--- config.mk ---
export PLATFORM = asap7
export DESIGN_NAME = bit_serial_alu
export DESIGN_NICKNAME = d
export VERILOG_FILES = /design/src/rtl/alu_pkg.sv /design/src/rtl/alu_slice.sv /design/src/rtl/bit_serial_alu.sv
export SDC_FILE = /design/constraint.sdc
export NUM_CORES = 1
export LEC_CHECK = 0
export ABC_AREA = 1
export BUFFER_PORTS_ARGS = -buffer_cell BUFx4_ASAP7_75t_R
export CELL_PAD_IN_SITES_DETAIL_PLACEMENT = 1
export CELL_PAD_IN_SITES_GLOBAL_PLACEMENT = 2
export CORE_ASPECT_RATIO = 1.75
export CORE_MARGIN = 1
export CORE_UTILIZATION = 35
export CORNER = WC
export CTS_CLUSTER_SIZE = 25
export DETAILED_ROUTE_END_ITERATION = 16
export PLACE_DENSITY_LB_ADDON = 0.2
export SETUP_SLACK_MARGIN = 2.0
export SYNTH_ARGS = -nofsm -noshare
export SYNTH_HDL_FRONTEND = slang
export SYNTH_SLANG_ARGS = --single-unit
--- constraint.sdc ---
# times in ps, capacitances in fF
create_clock -name CLK -period 471 [get_ports CLK]
set_input_delay 47.1 -clock CLK [delete_from_list [all_inputs] [get_ports CLK]]
set_output_delay 47.1 -clock CLK [all_outputs]
set_load 0.5 [all_outputs]
--- src/rtl/alu_pkg.sv ---
// Shared opcode encodings and FSM state type for the bit-serial ALU.
package alu_pkg;

  localparam logic [2:0] OpAdd  = 3'd0;
  localparam logic [2:0] OpAnd  = 3'd1;
  localparam logic [2:0] OpOr   = 3'd2;
  localparam logic [2:0] OpXor  = 3'd3;
  localparam logic [2:0] OpXnor = 3'd4;
  localparam logic [2:0] OpSub  = 3'd5;

  typedef enum logic [1:0] {StIdle, StRun, StFin} state_t;

  // Opcodes 6 and 7 have no defined operation.
  function automatic logic is_reserved(input logic [2:0] op);
    return op > OpSub;
  endfunction

  function automatic logic is_arith(input logic [2:0] op);
    return (op == OpAdd) || (op == OpSub);
  endfunction

endpackage

--- src/rtl/alu_slice.sv ---
// One DIGIT-bit slice of the ALU datapath; purely combinational.
module alu_slice
  import alu_pkg::*;
#(
  parameter int unsigned DIGIT = 1
) (
  input  logic [DIGIT-1:0] a,
  input  logic [DIGIT-1:0] b,
  input  logic             ci,
  input  logic [2:0]       op,
  output logic [DIGIT-1:0] sum,
  output logic             co,
  output logic             c_msb
);

  logic [DIGIT-1:0] bx;
  logic             c;

  // Ripple through the slice for ADD/SUB; logic ops never produce a carry.
  always_comb begin
    sum   = '0;
    co    = 1'b0;
    c_msb = 1'b0;
    c     = ci;
    bx    = (op == OpSub) ? ~b : b;
    case (op)
      OpAdd, OpSub: begin
        for (int i = 0; i < int'(DIGIT); i++) begin
          if (i == int'(DIGIT) - 1) c_msb = c;
          sum[i] = a[i] ^ bx[i] ^ c;
          c      = (a[i] & bx[i]) | (c & (a[i] ^ bx[i]));
        end
        co = c;
      end
      OpAnd:   sum = a & b;
      OpOr:    sum = a | b;
      OpXor:   sum = a ^ b;
      OpXnor:  sum = ~(a ^ b);
      default: sum = '0;
    endcase
  end

endmodule

--- src/rtl/bit_serial_alu.sv ---
// Bit-serial ALU: processes DIGIT bits per cycle, LSB first, over WIDTH/DIGIT cycles.
module bit_serial_alu
  import alu_pkg::*;
#(
  parameter int unsigned WIDTH = 8,
  parameter int unsigned DIGIT = 1
) (
  input  logic             CLK,
  input  logic             RST,
  input  logic             START,
  input  logic [2:0]       M,
  input  logic [WIDTH-1:0] A,
  input  logic [WIDTH-1:0] B,
  input  logic             CI,
  output logic             BUSY,
  output logic             DONE,
  output logic [WIDTH-1:0] X,
  output logic             Co,
  output logic             Z,
  output logic             V,
  output logic             ERR
);

  localparam int unsigned N    = WIDTH / DIGIT;
  localparam int unsigned CntW = (N > 1) ? $clog2(N) : 1;

  state_t           state_q, state_d;
  logic [WIDTH-1:0] a_q, b_q, res_q, x_q;
  logic [2:0]       op_q;
  logic [CntW-1:0]  cnt_q;
  logic             carry_q, co_q, z_q, v_q, err_q;

  logic [DIGIT-1:0] slice_sum;
  logic             slice_co, slice_cmsb;
  logic [WIDTH-1:0] res_next;
  logic             accept, last;

  assign accept = START && (state_q != StRun);
  assign last   = (cnt_q == CntW'(N - 1));
  // New slice enters at the top; after N shifts the first slice sits at bit 0.
  assign res_next = (res_q >> DIGIT) | (WIDTH'(slice_sum) << (WIDTH - DIGIT));

  alu_slice #(
    .DIGIT(DIGIT)
  ) u_slice (
    .a    (a_q[DIGIT-1:0]),
    .b    (b_q[DIGIT-1:0]),
    .ci   (carry_q),
    .op   (op_q),
    .sum  (slice_sum),
    .co   (slice_co),
    .c_msb(slice_cmsb)
  );

  // Next-state logic; START is only honoured outside RUN.
  always_comb begin
    state_d = state_q;
    unique case (state_q)
      StIdle:  if (accept) state_d = StRun;
      StRun:   if (last) state_d = StFin;
      StFin:   state_d = accept ? StRun : StIdle;
      default: state_d = StIdle;
    endcase
  end

  // State register.
  always_ff @(posedge CLK or posedge RST) begin
    if (RST) state_q <= StIdle;
    else     state_q <= state_d;
  end

  // Operand capture, serial shifting and result/flag latching on the final slice.
  always_ff @(posedge CLK or posedge RST) begin
    if (RST) begin
      a_q     <= '0;
      b_q     <= '0;
      res_q   <= '0;
      op_q    <= OpAdd;
      cnt_q   <= '0;
      carry_q <= 1'b0;
      x_q     <= '0;
      co_q    <= 1'b0;
      z_q     <= 1'b1;
      v_q     <= 1'b0;
      err_q   <= 1'b0;
    end else if (accept) begin
      a_q     <= A;
      b_q     <= B;
      op_q    <= M;
      cnt_q   <= '0;
      carry_q <= (M == OpSub) ? 1'b1 : ((M == OpAdd) ? CI : 1'b0);
      err_q   <= 1'b0;
    end else if (state_q == StRun) begin
      a_q     <= a_q >> DIGIT;
      b_q     <= b_q >> DIGIT;
      res_q   <= res_next;
      carry_q <= slice_co;
      cnt_q   <= cnt_q + CntW'(1);
      if (last) begin
        x_q   <= res_next;
        co_q  <= slice_co;
        z_q   <= (res_next == '0);
        v_q   <= is_arith(op_q) ? (slice_cmsb ^ slice_co) : 1'b0;
        err_q <= is_reserved(op_q);
      end
    end
  end

  assign BUSY = (state_q == StRun);
  assign DONE = (state_q == StFin);
  assign X    = x_q;
  assign Co   = co_q;
  assign Z    = z_q;
  assign V    = v_q;
  assign ERR  = err_q;

endmodule

==> summary.md, run 1 <==
| Metric | Value |
|---|---|
| Final period util | 0.9350 |
| GRT overflow | 0 |
| Post-DR vias/cell | around 5.4 |
| Top Layer Used | M5 |
| CTS clk-pin slew, worst paths | ~42 ps |
| Core area | 95.88 um2 |
| Die H | 15.08 um |
| Post-DP Area | ~42 um2 |
| Max frequency | between 2000 and 2500 MHz |
| DRT Wirelength | between 600 and 700 um |
| Outcome | finished, final reports clean |
| Port buffer count | 36 |
| I/O pin count | 37 |
| Clock latency at the later pin of the worst-skew pair | 84 ps |
| Setup TNS | 0 ps |
| Number of failing hold endpoints at the final stage | 0 |
| Reg2Reg Setup Slack | between 30 and 40 ps |
| Final non-filler cell total | 420 |
| Crit. Startpoint | op_q[0]$_DFFE_PP0P_ |
| Share of cells above drive strength 1 | 0.2500 |
| Design Area, Final | about 43 um2 |
| Hold slack | approximately 4.4 ps |
| Slew Viols, Final | 0 |
| FF+latch count, synth | 44 |
| Syn. warnings | 1 |
| Fill cell count | about 650 |
| Post-Syn Instances | approximately 230 |
| Final setup violation count | 0 |
| Leak pwr | approximately 0.39 uW |
| Starting density of the core | 0.3571 |
| Critical Path AT | roughly 500 ps |
| Worst setup path class | reg -> reg |
| Slew HR | 0.5725 |
| Area grow syn2layout | 27.04% |
| Nets | 347 |
| Die width | 9.476 um |
| Num rows | 48 |
| Max-cap violations | 0 |
| Hold worst-path end | a_q[6]$_DFFE_PP0P_ |
| GR Util All Layers | 0.05737 |
| Period minus WS final | 440.4 ps |
| CTS sink count | 44 |
| Longest Clk Path Bufs | 2 |
| CTS tree | built |
| Largest fanout on the critical path | 2 |
| Routed Antenna Nets | 0 |
| Synth unique cells | 32 |
| Htree depth | 2 |
| Initial DRC Count | 31 |
| First-pass GRT wire length | just over 1 mm |
| Seq/Total Area, Yosys | 0.4872 |
| RSZ-0062 raised after global routing | false |
| Post-route DRC | 0 |
| Kind of end point of the critical path | flip-flop |
| R2r startpoint | op_q[0]$_DFFE_PP0P_ |
| Root Buffer | BUFx4 |
| Via count | ~2300 |
| HPWL after DPL | approximately 480 um |
| Synth Cell Area | around 34 um2 |
| Routed wl M3 | 351 um |
| CTS buffer count | 5 |
| Skew final | roughly 6.8 ps |
| Routed WL per cell | about 1.5 um |
| Startpoint types | flip-flop |
| R2r worst-path depth | 9 |
| Worst hold path depth | 2 |
| Wl on M2 | 202 um |
| Pwr Density | about 9500 nW/um2 |
| Placed cells | roughly 400 |
| Largest net degree at the start of global routing | 26 |
| Most frequent cells in the layout | 44 x DFFASRHQNx1, 44 x TIEHIx1, 41 x BUFx4 |
| Die area | between 100 and 150 um2 |
| Mean Syn Cell Area | ~0.15 um2 |
| R2R Path End | Z$_DFFE_PP1P_ |
| Worst Hold Class | in -> reg |
| Worst vdd ir | ~1.8 mV |
| M4 WL post-DR | about 37 um |
| GPL Wtd Cong | around 0.51 |
| Worst hold path startpoint | A[6] |
| Worst Path Required | 523 ps |
| First drt pass iteration count | 2 |
| Worst Tran Pin Value | 136.8 ps |
| Vias in the first global route | 2299 |
| Ant diodes | 0 |
## per-layer routing
metal	up-vias	GRT usage
M7	-	0
M5	0	0.02152
M6	0	0
M1	877	-
M3	69	0.1346
M2	1289	0.09663
M4	21	0.02329
## flip-flops by register name, indices dropped and copies added (netlist names)
| signal | cells |
|---|---|
| Co | 1 |
| Z | 1 |
| res_q | 7 |
| X | 8 |
| cnt_q | 3 |
| V | 1 |
| state_q | 2 |
| carry_q | 1 |
| a_q | 8 |
| ERR | 1 |
| op_q | 3 |
| b_q | 8 |
## cells by family after synthesis
group,Yosys count,share of synthesized area
flip-flops,44,0.4872
XOR/XNOR,3,0.01405
adder cells (fa/ha/maj),1,0.005963
AND/OR/NAND/NOR,69,0.1951
buffers and inverters,54,0.09455
other,1,0.001278
AO/OA/AOI/OAI,60,0.2019
## worst max path at each step
stage | to | slack [ps] | depth (start not counted)
2_1_floorplan | Z$_DFFE_PP1P_ | 15 | 10
3_3_place_gp | Z$_DFFE_PP1P_ | 43 | 9
3_5_place_dp | Z$_DFFE_PP1P_ | 30 | 9
4_1_cts | Z$_DFFE_PP1P_ | 25 | 9
5_1_grt | Z$_DFFE_PP1P_ | 4 | 9
6_report | Z$_DFFE_PP1P_ | 31 | 9
## report_power, final
part	internal, uW	switching [uW]
sequential	127	27.9
clock	22.5	29.7
combinational	93.6	111
total	243	169
## area by class of cell
type,count,area (um2),share of cell area
sequential,44,16.68,0.3835
multi-input combinational,133,14.27,0.3282
inverter,42,2.012,0.04626
clock inverter,2,0.1750,0.004023
clock buffer,6,0.6853,0.01576
tap,96,2.799,0.06436
timing repair buffer,53,4.943,0.1136
tie,44,1.925,0.04425
## synth_stat cells, drive strengths merged
cell / number / area share
DFFASRHQN: 44 / 0.49
INV: 42 / 0.058
NOR2: 39 / 0.11
AO21: 21 / 0.054
NAND2: 20 / 0.055
AO221: 14 / 0.060
OAI21: 14 / 0.048
BUF: 12 / 0.036
AOI21: 5 / 0.017
AND2: 3 / 0.0077
AND3: 2 / 0.0051
AO22: 2 / 0.0077
NAND3: 2 / 0.0094
NOR3: 2 / 0.0094
XNOR2: 2 / 0.0094
AO32: 1 / 0.0034
AOI211: 1 / 0.0051
FA: 1 / 0.0060
OA21: 1 / 0.0030
OAI22: 1 / 0.0043
OR3: 1 / 0.0026
TIEHI: 1 / 0.0013
XOR2: 1 / 0.0047
## critical path: stages, from the launching register on
cell and delay [ps]:
DFFASRHQNx1 105, NOR2x1 24, NAND2x1 22, XOR2x2 54
FAx1 96, INVx1 34, AOI21x1 21, NOR2x1 19
NAND2x1 16, OAI21x1 18
## what timing repair did
item / 4_1_cts / 5_1_grt
hold buffers: 3 / 5
endpoints found under the hold margin: 9 / 5
setup buffers: 0 / 0
gates resized for setup: 0 / 0
## metrics by stage
stage | worst slack, ps | util | power, uW
floorplan | 14.71 | - | 327.4
global placement | 42.66 | 0.4386 | 362.2
detailed placement | 30.14 | 0.4386 | 364.3
CTS | 24.93 | 0.4498 | 416.6
global route | 4.069 | 0.4536 | 432.3
finish | 30.60 | 0.4536 | 412.7
Note: power is estimated with default switching activity, not from simulation.
==> inputs of run 2 (changes only) <==
Settings changed: CORE_ASPECT_RATIO 1.75 to not set, GPL_TIMING_DRIVEN set to 0.
==> run 2 against run 1 <==
Effect of this change:
- non-clock buffer count grew 19
- routed wire length grew 1.5%
- utilization grew 1.4 points
- worst hold slack gained 7.3 ps
- setup slack lost 5.1 ps
- register-to-register slack lost 5 ps
- sequential cell count is the same
- combinational power grew 6%
- clock power shrank 12%
- die area shrank 1.1%
- critical path depth is the same
- critical path type unchanged
- largest cell class unchanged
- largest power group unchanged
==> summary.md, run 2 (synthesized netlist as in run 1, its figures left out) <==
| Metric | Value |
|---|---|
| Share of cells above drive strength 1 | 0.2895 (was 0.2500) |
| Fill cell count | 638 (was 648) |
| Num rows | 36 (was 48) |
| First drt pass iteration count | 3 (was 2) |
| Routed Antenna Nets | 0 (unchanged) |
| Die H | 11.89 um (was 15.08 um) |
| Area grow syn2layout | 30.62% (was 27.04%) |
| Kind of end point of the critical path | flip-flop (unchanged) |
| Skew final | 8.112 ps (was 6.781 ps) |
| Critical Path AT | 500 ps (was 493 ps) |
| Longest Clk Path Bufs | 2 (unchanged) |
| Final setup violation count | 0 (unchanged) |
| Post-route DRC | 0 (unchanged) |
| Nets | 366 (was 347) |
| Worst vdd ir | 2.156 mV (was 1.794 mV) |
| Final period util | 0.9459 (was 0.9350) |
| GRT overflow | 0 (unchanged) |
| Starting density of the core | 0.3584 (was 0.3571) |
| Worst setup path class | reg -> reg (unchanged) |
| Core area | 95.53 um2 (was 95.88 um2) |
| Outcome | finished, final reports clean (unchanged) |
| CTS sink count | 44 (unchanged) |
| Vias in the first global route | 2265 (was 2299) |
| Placed cells | 385 (was 404) |
| Worst Hold Class | in -> async (was in -> reg) |
| Register area | 16.68 um2 (unchanged) |
| Design Area, Final | 44.72 um2 (was 43.49 um2) |
| Area of the multi-input gates | 14.27 um2 (unchanged) |
| Leak pwr | 0.4338 uW (was 0.3938 uW) |
| CTS buffer count | 5 (unchanged) |
| Clock latency at the later pin of the worst-skew pair | 81 ps (was 84 ps) |
| Port buffer count | 36 (unchanged) |
| Max frequency | 2244 MHz (was 2271 MHz) |
| Post-DP Area | 42.37 um2 (was 42.05 um2) |
| CTS clk-pin slew, worst paths | 58 ps (was 42 ps) |
| Final Power | 419.1 uW (was 412.7 uW) |
| Ant diodes | 0 (unchanged) |
| DRT Wirelength | 625 um (was 616 um) |
| Most frequent cells in the layout | 44 x DFFASRHQNx1, 44 x TIEHIx1, 36 x INVx1, 36 x BUFx4, 35 x NOR2x1 (was 44 x DFFASRHQNx1, 44 x TIEHIx1, 41 x BUFx4) |
| Pwr Density | 9373 nW/um2 (was 9488 nW/um2) |
| I/O pin count | 37 (unchanged) |
| Post-DR vias/cell | 5.548 (was 5.371) |
| Die width | 11.89 um (was 9.476 um) |
| Via count | 2297 (was 2256) |
| Post-layout util | 0.4681 (was 0.4536) |
| Crit. Startpoint | b_q[0]$_DFFE_PP0P_ (was op_q[0]$_DFFE_PP0P_) |
| R2r startpoint | b_q[0]$_DFFE_PP0P_ (was op_q[0]$_DFFE_PP0P_) |
| First-pass GRT wire length | 1.065 mm (was 1.036 mm) |
| Slew HR | 0.5989 (was 0.5725) |
| Root Buffer | BUFx2 (was BUFx4) |
| Max-cap violations | 0 (unchanged) |
| Routed WL per cell | 1.510 um (was 1.467 um) |
| Slew Viols, Final | 0 (unchanged) |
| RSZ-0062 raised after global routing | false (unchanged) |
| HPWL after DPL | 467.8 um (was 480.3 um) |
| Period minus WS final | 445.5 ps (was 440.4 ps) |
| GPL Wtd Cong | 0.5034 (was 0.5138) |
| Worst Path Required | 525 ps (was 523 ps) |
| Startpoint types | flip-flop (unchanged) |
| Initial DRC Count | 55 (was 31) |
| Largest net degree at the start of global routing | 20 (was 26) |
| Final non-filler cell total | 414 (was 420) |
| Htree depth | 2 (unchanged) |
| Worst Tran Pin Value | 128.3 ps (was 136.8 ps) |
| Number of failing hold endpoints at the final stage | 0 (unchanged) |
| GR Util All Layers | 0.05888 (was 0.05737) |
| CTS tree | built (unchanged) |
| Largest fanout on the critical path | 5 (was 2) |
| Die area | 141.3 um2 (was 142.9 um2) |
[run 2: what timing repair did]
item,4_1_cts,5_1_grt
hold buffers,15,5
setup endpoints to repair,3,3
gates resized for setup,4,1
setup buffers,3,1
hold endpoints to repair,24,5
pin swaps,0,3
[run 2: where the power goes]
part           internal [uW]  switching [uW]
combinational            105             113
sequential               127            28.0
clock                   19.7            26.4
[run 2: final cells by class]
type | count | share of cell area
clock buffer | 7 | 0.01598
tie | 44 | 0.04304
inverter | 42 | 0.04500
timing repair buffer | 62 | 0.1321
buffer | 10 | 0.02478
multi-input combinational | 133 | 0.3192
tap | 72 | 0.04695
sequential | 44 | 0.3730
[run 2: metal layers]
metal,part of all wire,global-route usage,routed length (um)
M7,0,0,0
M6,0,0,0
M5,0.034,0.01468,21
M4,0.069,0.02429,43
M3,0.51,0.1234,316
M2,0.39,0.1252,243
[run 2: path summary, 6_finish.rpt]
check                                         end  slack, ps  cells past startpoint
max in group asynchronous    cnt_q[0]$_DFFE_PP0P_        359                      4
max                              X[7]$_DFFE_PP0P_         25                      9
min                              X[3]$_DFFE_PP0P_         12                      3
max reg2reg                      X[7]$_DFFE_PP0P_         25                      9
min in group CLK           state_q[0]$_DFFE_PP0P_         15                      3
min reg2reg                         V$_DFFE_PP0P_         84                      1
[run 2: worst max-delay path: stages, from the launching register on]
cell	delay [ps]
DFFASRHQNx1	91
BUFx2	45
INVx1	25
XOR2x2	55
FAx1	72
BUFx3	44
OAI21x1	16
NAND2x1	30
OAI21x1	20
NAND2x1	20
[run 2: metrics by stage]
step / setup TNS, ps / hold slack [ps] / worst slack (ps)
6_report: 0 / 11.68 / 25.46
4_1_cts: 0 / 0.03959 / 9.165
3_5_place_dp: -20.15 / 85.13 / -17.42
3_3_place_gp: -17.89 / 83.01 / -15.46
2_1_floorplan: 0 / 57.12 / 14.71
5_1_grt: 0 / 6.055 / 3.855
==> inputs of run 3 (changes only) <==
Settings changed: ABC_AREA 1 to not set, CORE_UTILIZATION 35 to 36, CTS_BUF_LIST set to BUFx4_ASAP7_75t_R.
==> run 3 against run 2 <==
Effect of this change:
- clock-buffer cell count fell by 2
- utilization is 0.20 points higher
- total power is 5.4% higher
- via count down 2.6%
- combinational power is 2% lower
- setup slack worse by 16 ps
- synthesized area is 4.0% lower
- critical path type unchanged
- largest cell class unchanged
- highest routed layer unchanged
==> summary.md, run 3 <==
| Metric | Value |
|---|---|
| Critical Path AT | 519 ps (was 500 ps) |
| Max-cap violations | 0 (unchanged) |
| Period minus WS final | 461.5 ps (was 445.5 ps) |
| Final setup violation count | 0 (unchanged) |
| HPWL after DPL | 448 um (was 467.8 um) |
| Die area | 133.4 um2 (was 141.3 um2) |
| Routed wl M3 | 298 um (was 316 um) |
| GRT overflow | 0 (unchanged) |
| I/O pin count | 37 (unchanged) |
| Die width | 11.55 um (was 11.89 um) |
| Routed WL per cell | 1.598 um (was 1.510 um) |
| Core area | 89.81 um2 (was 95.53 um2) |
| Ant diodes | 0 (unchanged) |
| Worst Hold Class | in -> reg (was in -> async) |
| CTS buffer count | 5 (unchanged) |
| Leak pwr | 0.4057 uW (was 0.4338 uW) |
| Skew final | 6.059 ps (was 8.112 ps) |
| Worst vdd ir | 2.393 mV (was 2.156 mV) |
| Post-route DRC | 0 (unchanged) |
| Mean Syn Cell Area | 0.1549 um2 (was 0.1476 um2) |
| Worst Tran Pin Value | 103.0 ps (was 128.3 ps) |
| Synth unique cells | 32 (unchanged) |
| Max frequency | 2167 MHz (was 2244 MHz) |
| FF+latch count, synth | 44 (unchanged) |
| Routed Antenna Nets | 0 (unchanged) |
| Total net switching power | 161.0 uW (was 167.4 uW) |
| Longest Clk Path Bufs | 2 (unchanged) |
| Post-DP Area | 40.90 um2 (was 42.37 um2) |
| Nets | 331 (was 366) |
| CTS tree | built (unchanged) |
| Gate power share | 0.484 (was 0.520) |
| Fill cell count | 588 (was 638) |
| First drt pass iteration count | 2 (was 3) |
| Slew Viols, Final | 0 (unchanged) |
| Vias in the first global route | 2190 (was 2265) |
| Leading area contributor after synthesis | DFFASRHQNx1 (unchanged) |
| Area grow syn2layout | 28.54% (was 30.62%) |
| Largest family of logic cells by synthesized area | compound AO/OA/AOI/OAI gates (unchanged) |
| Slew HR | 0.6782 (was 0.5989) |
| Synth async-reset ratio | 1.000 (unchanged) |
| Root Buffer | BUFx4 (was BUFx2) |
| Design Area, Final | 42.22 um2 (was 44.72 um2) |
| M4 WL post-DR | 36 um (was 43 um) |
| CTS clk-pin slew, worst paths | 41 ps (was 58 ps) |
| Top-count cell post-synth | DFFASRHQNx1 (unchanged) |
| Startpoint types | flip-flop (unchanged) |
| Clk pwr share | 0.111 (was 0.110) |
| Final period util | 0.9798 (was 0.9459) |
| Via count | 2237 (was 2297) |
| Setup TNS | 0 ps (unchanged) |
| Synth Cell Area | 32.85 um2 (was 34.23 um2) |
| Port buffer count | 36 (unchanged) |
| Outcome | finished, final reports clean (unchanged) |
| Sw Ratio | 0.3646 (was 0.3993) |
| Xor/xnor share of the synthesized area | 0.01509 (was 0.01405) |
| Number of failing hold endpoints at the final stage | 0 (unchanged) |
| Largest net degree at the start of global routing | 20 (unchanged) |
| Post-DR vias/cell | 5.918 (was 5.548) |
| Reg power frac | 0.405 (was 0.370) |
| Die H | 11.55 um (was 11.89 um) |
| Wl on M2 | 248 um (was 243 um) |
| Most frequent cells in the layout | 44 x DFFASRHQNx1, 44 x TIEHIx1, 41 x BUFx4 (was 44 x DFFASRHQNx1, 44 x TIEHIx1, 36 x INVx1, 36 x BUFx4, 35 x NOR2x1) |
| Synth top cells by count | 44 x DFFASRHQNx1, 30 x NAND2x1, 21 x AOI21x1 (was 44 x DFFASRHQNx1, 37 x INVx1, 35 x NOR2x1) |
| First-pass GRT wire length | 1.031 mm (was 1.065 mm) |
| Synth top area cells | DFFASRHQNx1 51%, NAND2x1 8.0%, AOI21x1 7.5% (was DFFASRHQNx1 49%, NOR2x1 8.9%, AO221x1 6.0%) |
| Largest fanout on the critical path | 3 (was 5) |
| Kind of end point of the critical path | flip-flop (unchanged) |
| Post-synth top flop | DFFASRHQNx1 (unchanged) |
| Pwr Density | 10460 nW/um2 (was 9373 nW/um2) |
| Post-Syn Instances | 212 (was 232) |
| DRT Wirelength | 604 um (was 625 um) |
| RSZ-0062 raised after global routing | true (was false) |
| Most common cell on crit path | NAND2x1 |
| CTS sink count | 44 (unchanged) |
| Worst Path Required | 528 ps (was 525 ps) |
| Initial DRC Count | 57 (was 55) |
| Fraction of the mapped netlist area in simple logic gates | 0.1576 (was 0.1951) |
| R2r worst-path depth | 8 (was 9) |
| Adder-Cell Fraction of Synth Area | 0.006214 (was 0.005963) |
| Compound-gate portion of the synthesized area | 0.2375 (was 0.2019) |
| Starting density of the core | 0.3657 (was 0.3584) |
| Syn. warnings | 1 (unchanged) |
| CP cell instances | INVx1 -> OR3x1 -> XNOR2x2 -> FAx1 -> NAND2x1 -> NAND2x1 -> AO221x1 -> OAI22x1 (was BUFx2 -> INVx1 -> XOR2x2 -> FAx1 -> BUFx3 -> OAI21x1 -> NAND2x1 -> OAI21x1 -> NAND2x1) |
| Largest stage delay on the critical path | 100 ps (was 91 ps) |
| Post-synth top area share | 0.5078 (was 0.4872) |
| Seq/Total Area, Yosys | 0.5078 (was 0.4872) |
| Share of cells above drive strength 1 | 0.3734 (was 0.2895) |
| GR Util All Layers | 0.05831 (was 0.05888) |
| Num rows | 35 (was 36) |
| Post-layout util | 0.4701 (was 0.4681) |
| Htree depth | 2 (unchanged) |
| Internal | 280.2 uW (was 251.3 uW) |
| GPL Wtd Cong | 0.5092 (was 0.5034) |
| Clock latency at the later pin of the worst-skew pair | 84 ps (was 81 ps) |
| Worst hold path depth | 2 |
| Worst setup path class | reg -> reg (unchanged) |
| CP max-delay cell | DFFASRHQNx1 (unchanged) |
[run 3: logic make-up after synthesis]
| family | after synthesis |
|---|---|
| adder cells (fa/ha/maj) | 1 |
| XOR/XNOR | 3 |
| AND/OR/NAND/NOR | 56 |
| flip-flops | 44 |
| buffers and inverters | 37 |
| other | 1 |
| AO/OA/AOI/OAI | 70 |
[run 3: final cells by class]
class	count	area (um2)	area share
tie	44	1.925	0.04558
sequential	44	16.68	0.3950
inverter	24	1.225	0.02901
clock buffer	5	0.5103	0.01209
buffer	12	1.196	0.02831
timing repair buffer	46	4.695	0.1112
clock inverter	3	0.2770	0.006561
multi-input combinational	130	13.68	0.3239
tap	70	2.041	0.04834
[run 3: timing repair]
item | CTS | global route
setup endpoints to repair | 4 | 4
pin swaps | 0 | 6
setup buffers | 3 | 4
gates resized for setup | 1 | 2
hold endpoints to repair | 10 | 0
hold buffers | 1 | 0
[run 3: layer usage]
layer  up-vias  part of all wire  GRT usage
M7           -                 0          0
M2        1287              0.41     0.1312
M5           0             0.033    0.01909
M4          19             0.060    0.02081
M3          77              0.49     0.1151
M1         854                 -          -
M6           0                 0          0
[run 3: worst max-delay path: cells and delay by family (launching register included)]
kind,cells,cell delay (ps)
adder cells (fa/ha/maj),1,90
flip-flops,1,100
AND/OR/NAND/NOR,3,79
buffers and inverters,1,29
AO/OA/AOI/OAI,2,82
XOR/XNOR,1,56
[run 3: path summary, 6_finish.rpt]
| path | from | end | slack (ps) |
|---|---|---|---|
| max in group asynchronous | RST | Z$_DFFE_PP1P_ | 345 |
| worst max register to register | op_q[1]$_DFFE_PP0P_ | Z$_DFFE_PP1P_ | 10 |
| worst max-delay path | op_q[1]$_DFFE_PP0P_ | Z$_DFFE_PP1P_ | 10 |
| min in group asynchronous | RST | a_q[5]$_DFFE_PP0P_ | 12 |
| worst min-delay path | M[1] | op_q[1]$_DFFE_PP0P_ | 5 |
| worst min register to register | a_q[2]$_DFFE_PP0P_ | a_q[1]$_DFFE_PP0P_ | 81 |
[run 3: power by group through the flow]
stage                     clock, uW  sequential [uW]  combinational, uW
after floorplan                   0              180                163
after global placement            0              186                200
after detailed placement          0              186                203
after CTS                      50.0              179                210
after global routing           52.3              182                227
final                          49.0              179                214
[run 3: per-stage QoR]
step	hold WS (ps)	cells	setup slack [ps]	total power [uW]
2_1_floorplan	61.95	255	2.342	343.1
3_3_place_gp	81.32	361	-30.50	386.0
3_5_place_dp	81.40	363	-31.10	388.5
4_1_cts	3.248	374	2.254	438.8
5_1_grt	1.623	378	-9.362	460.7
6_report	4.601	378	9.519	441.6
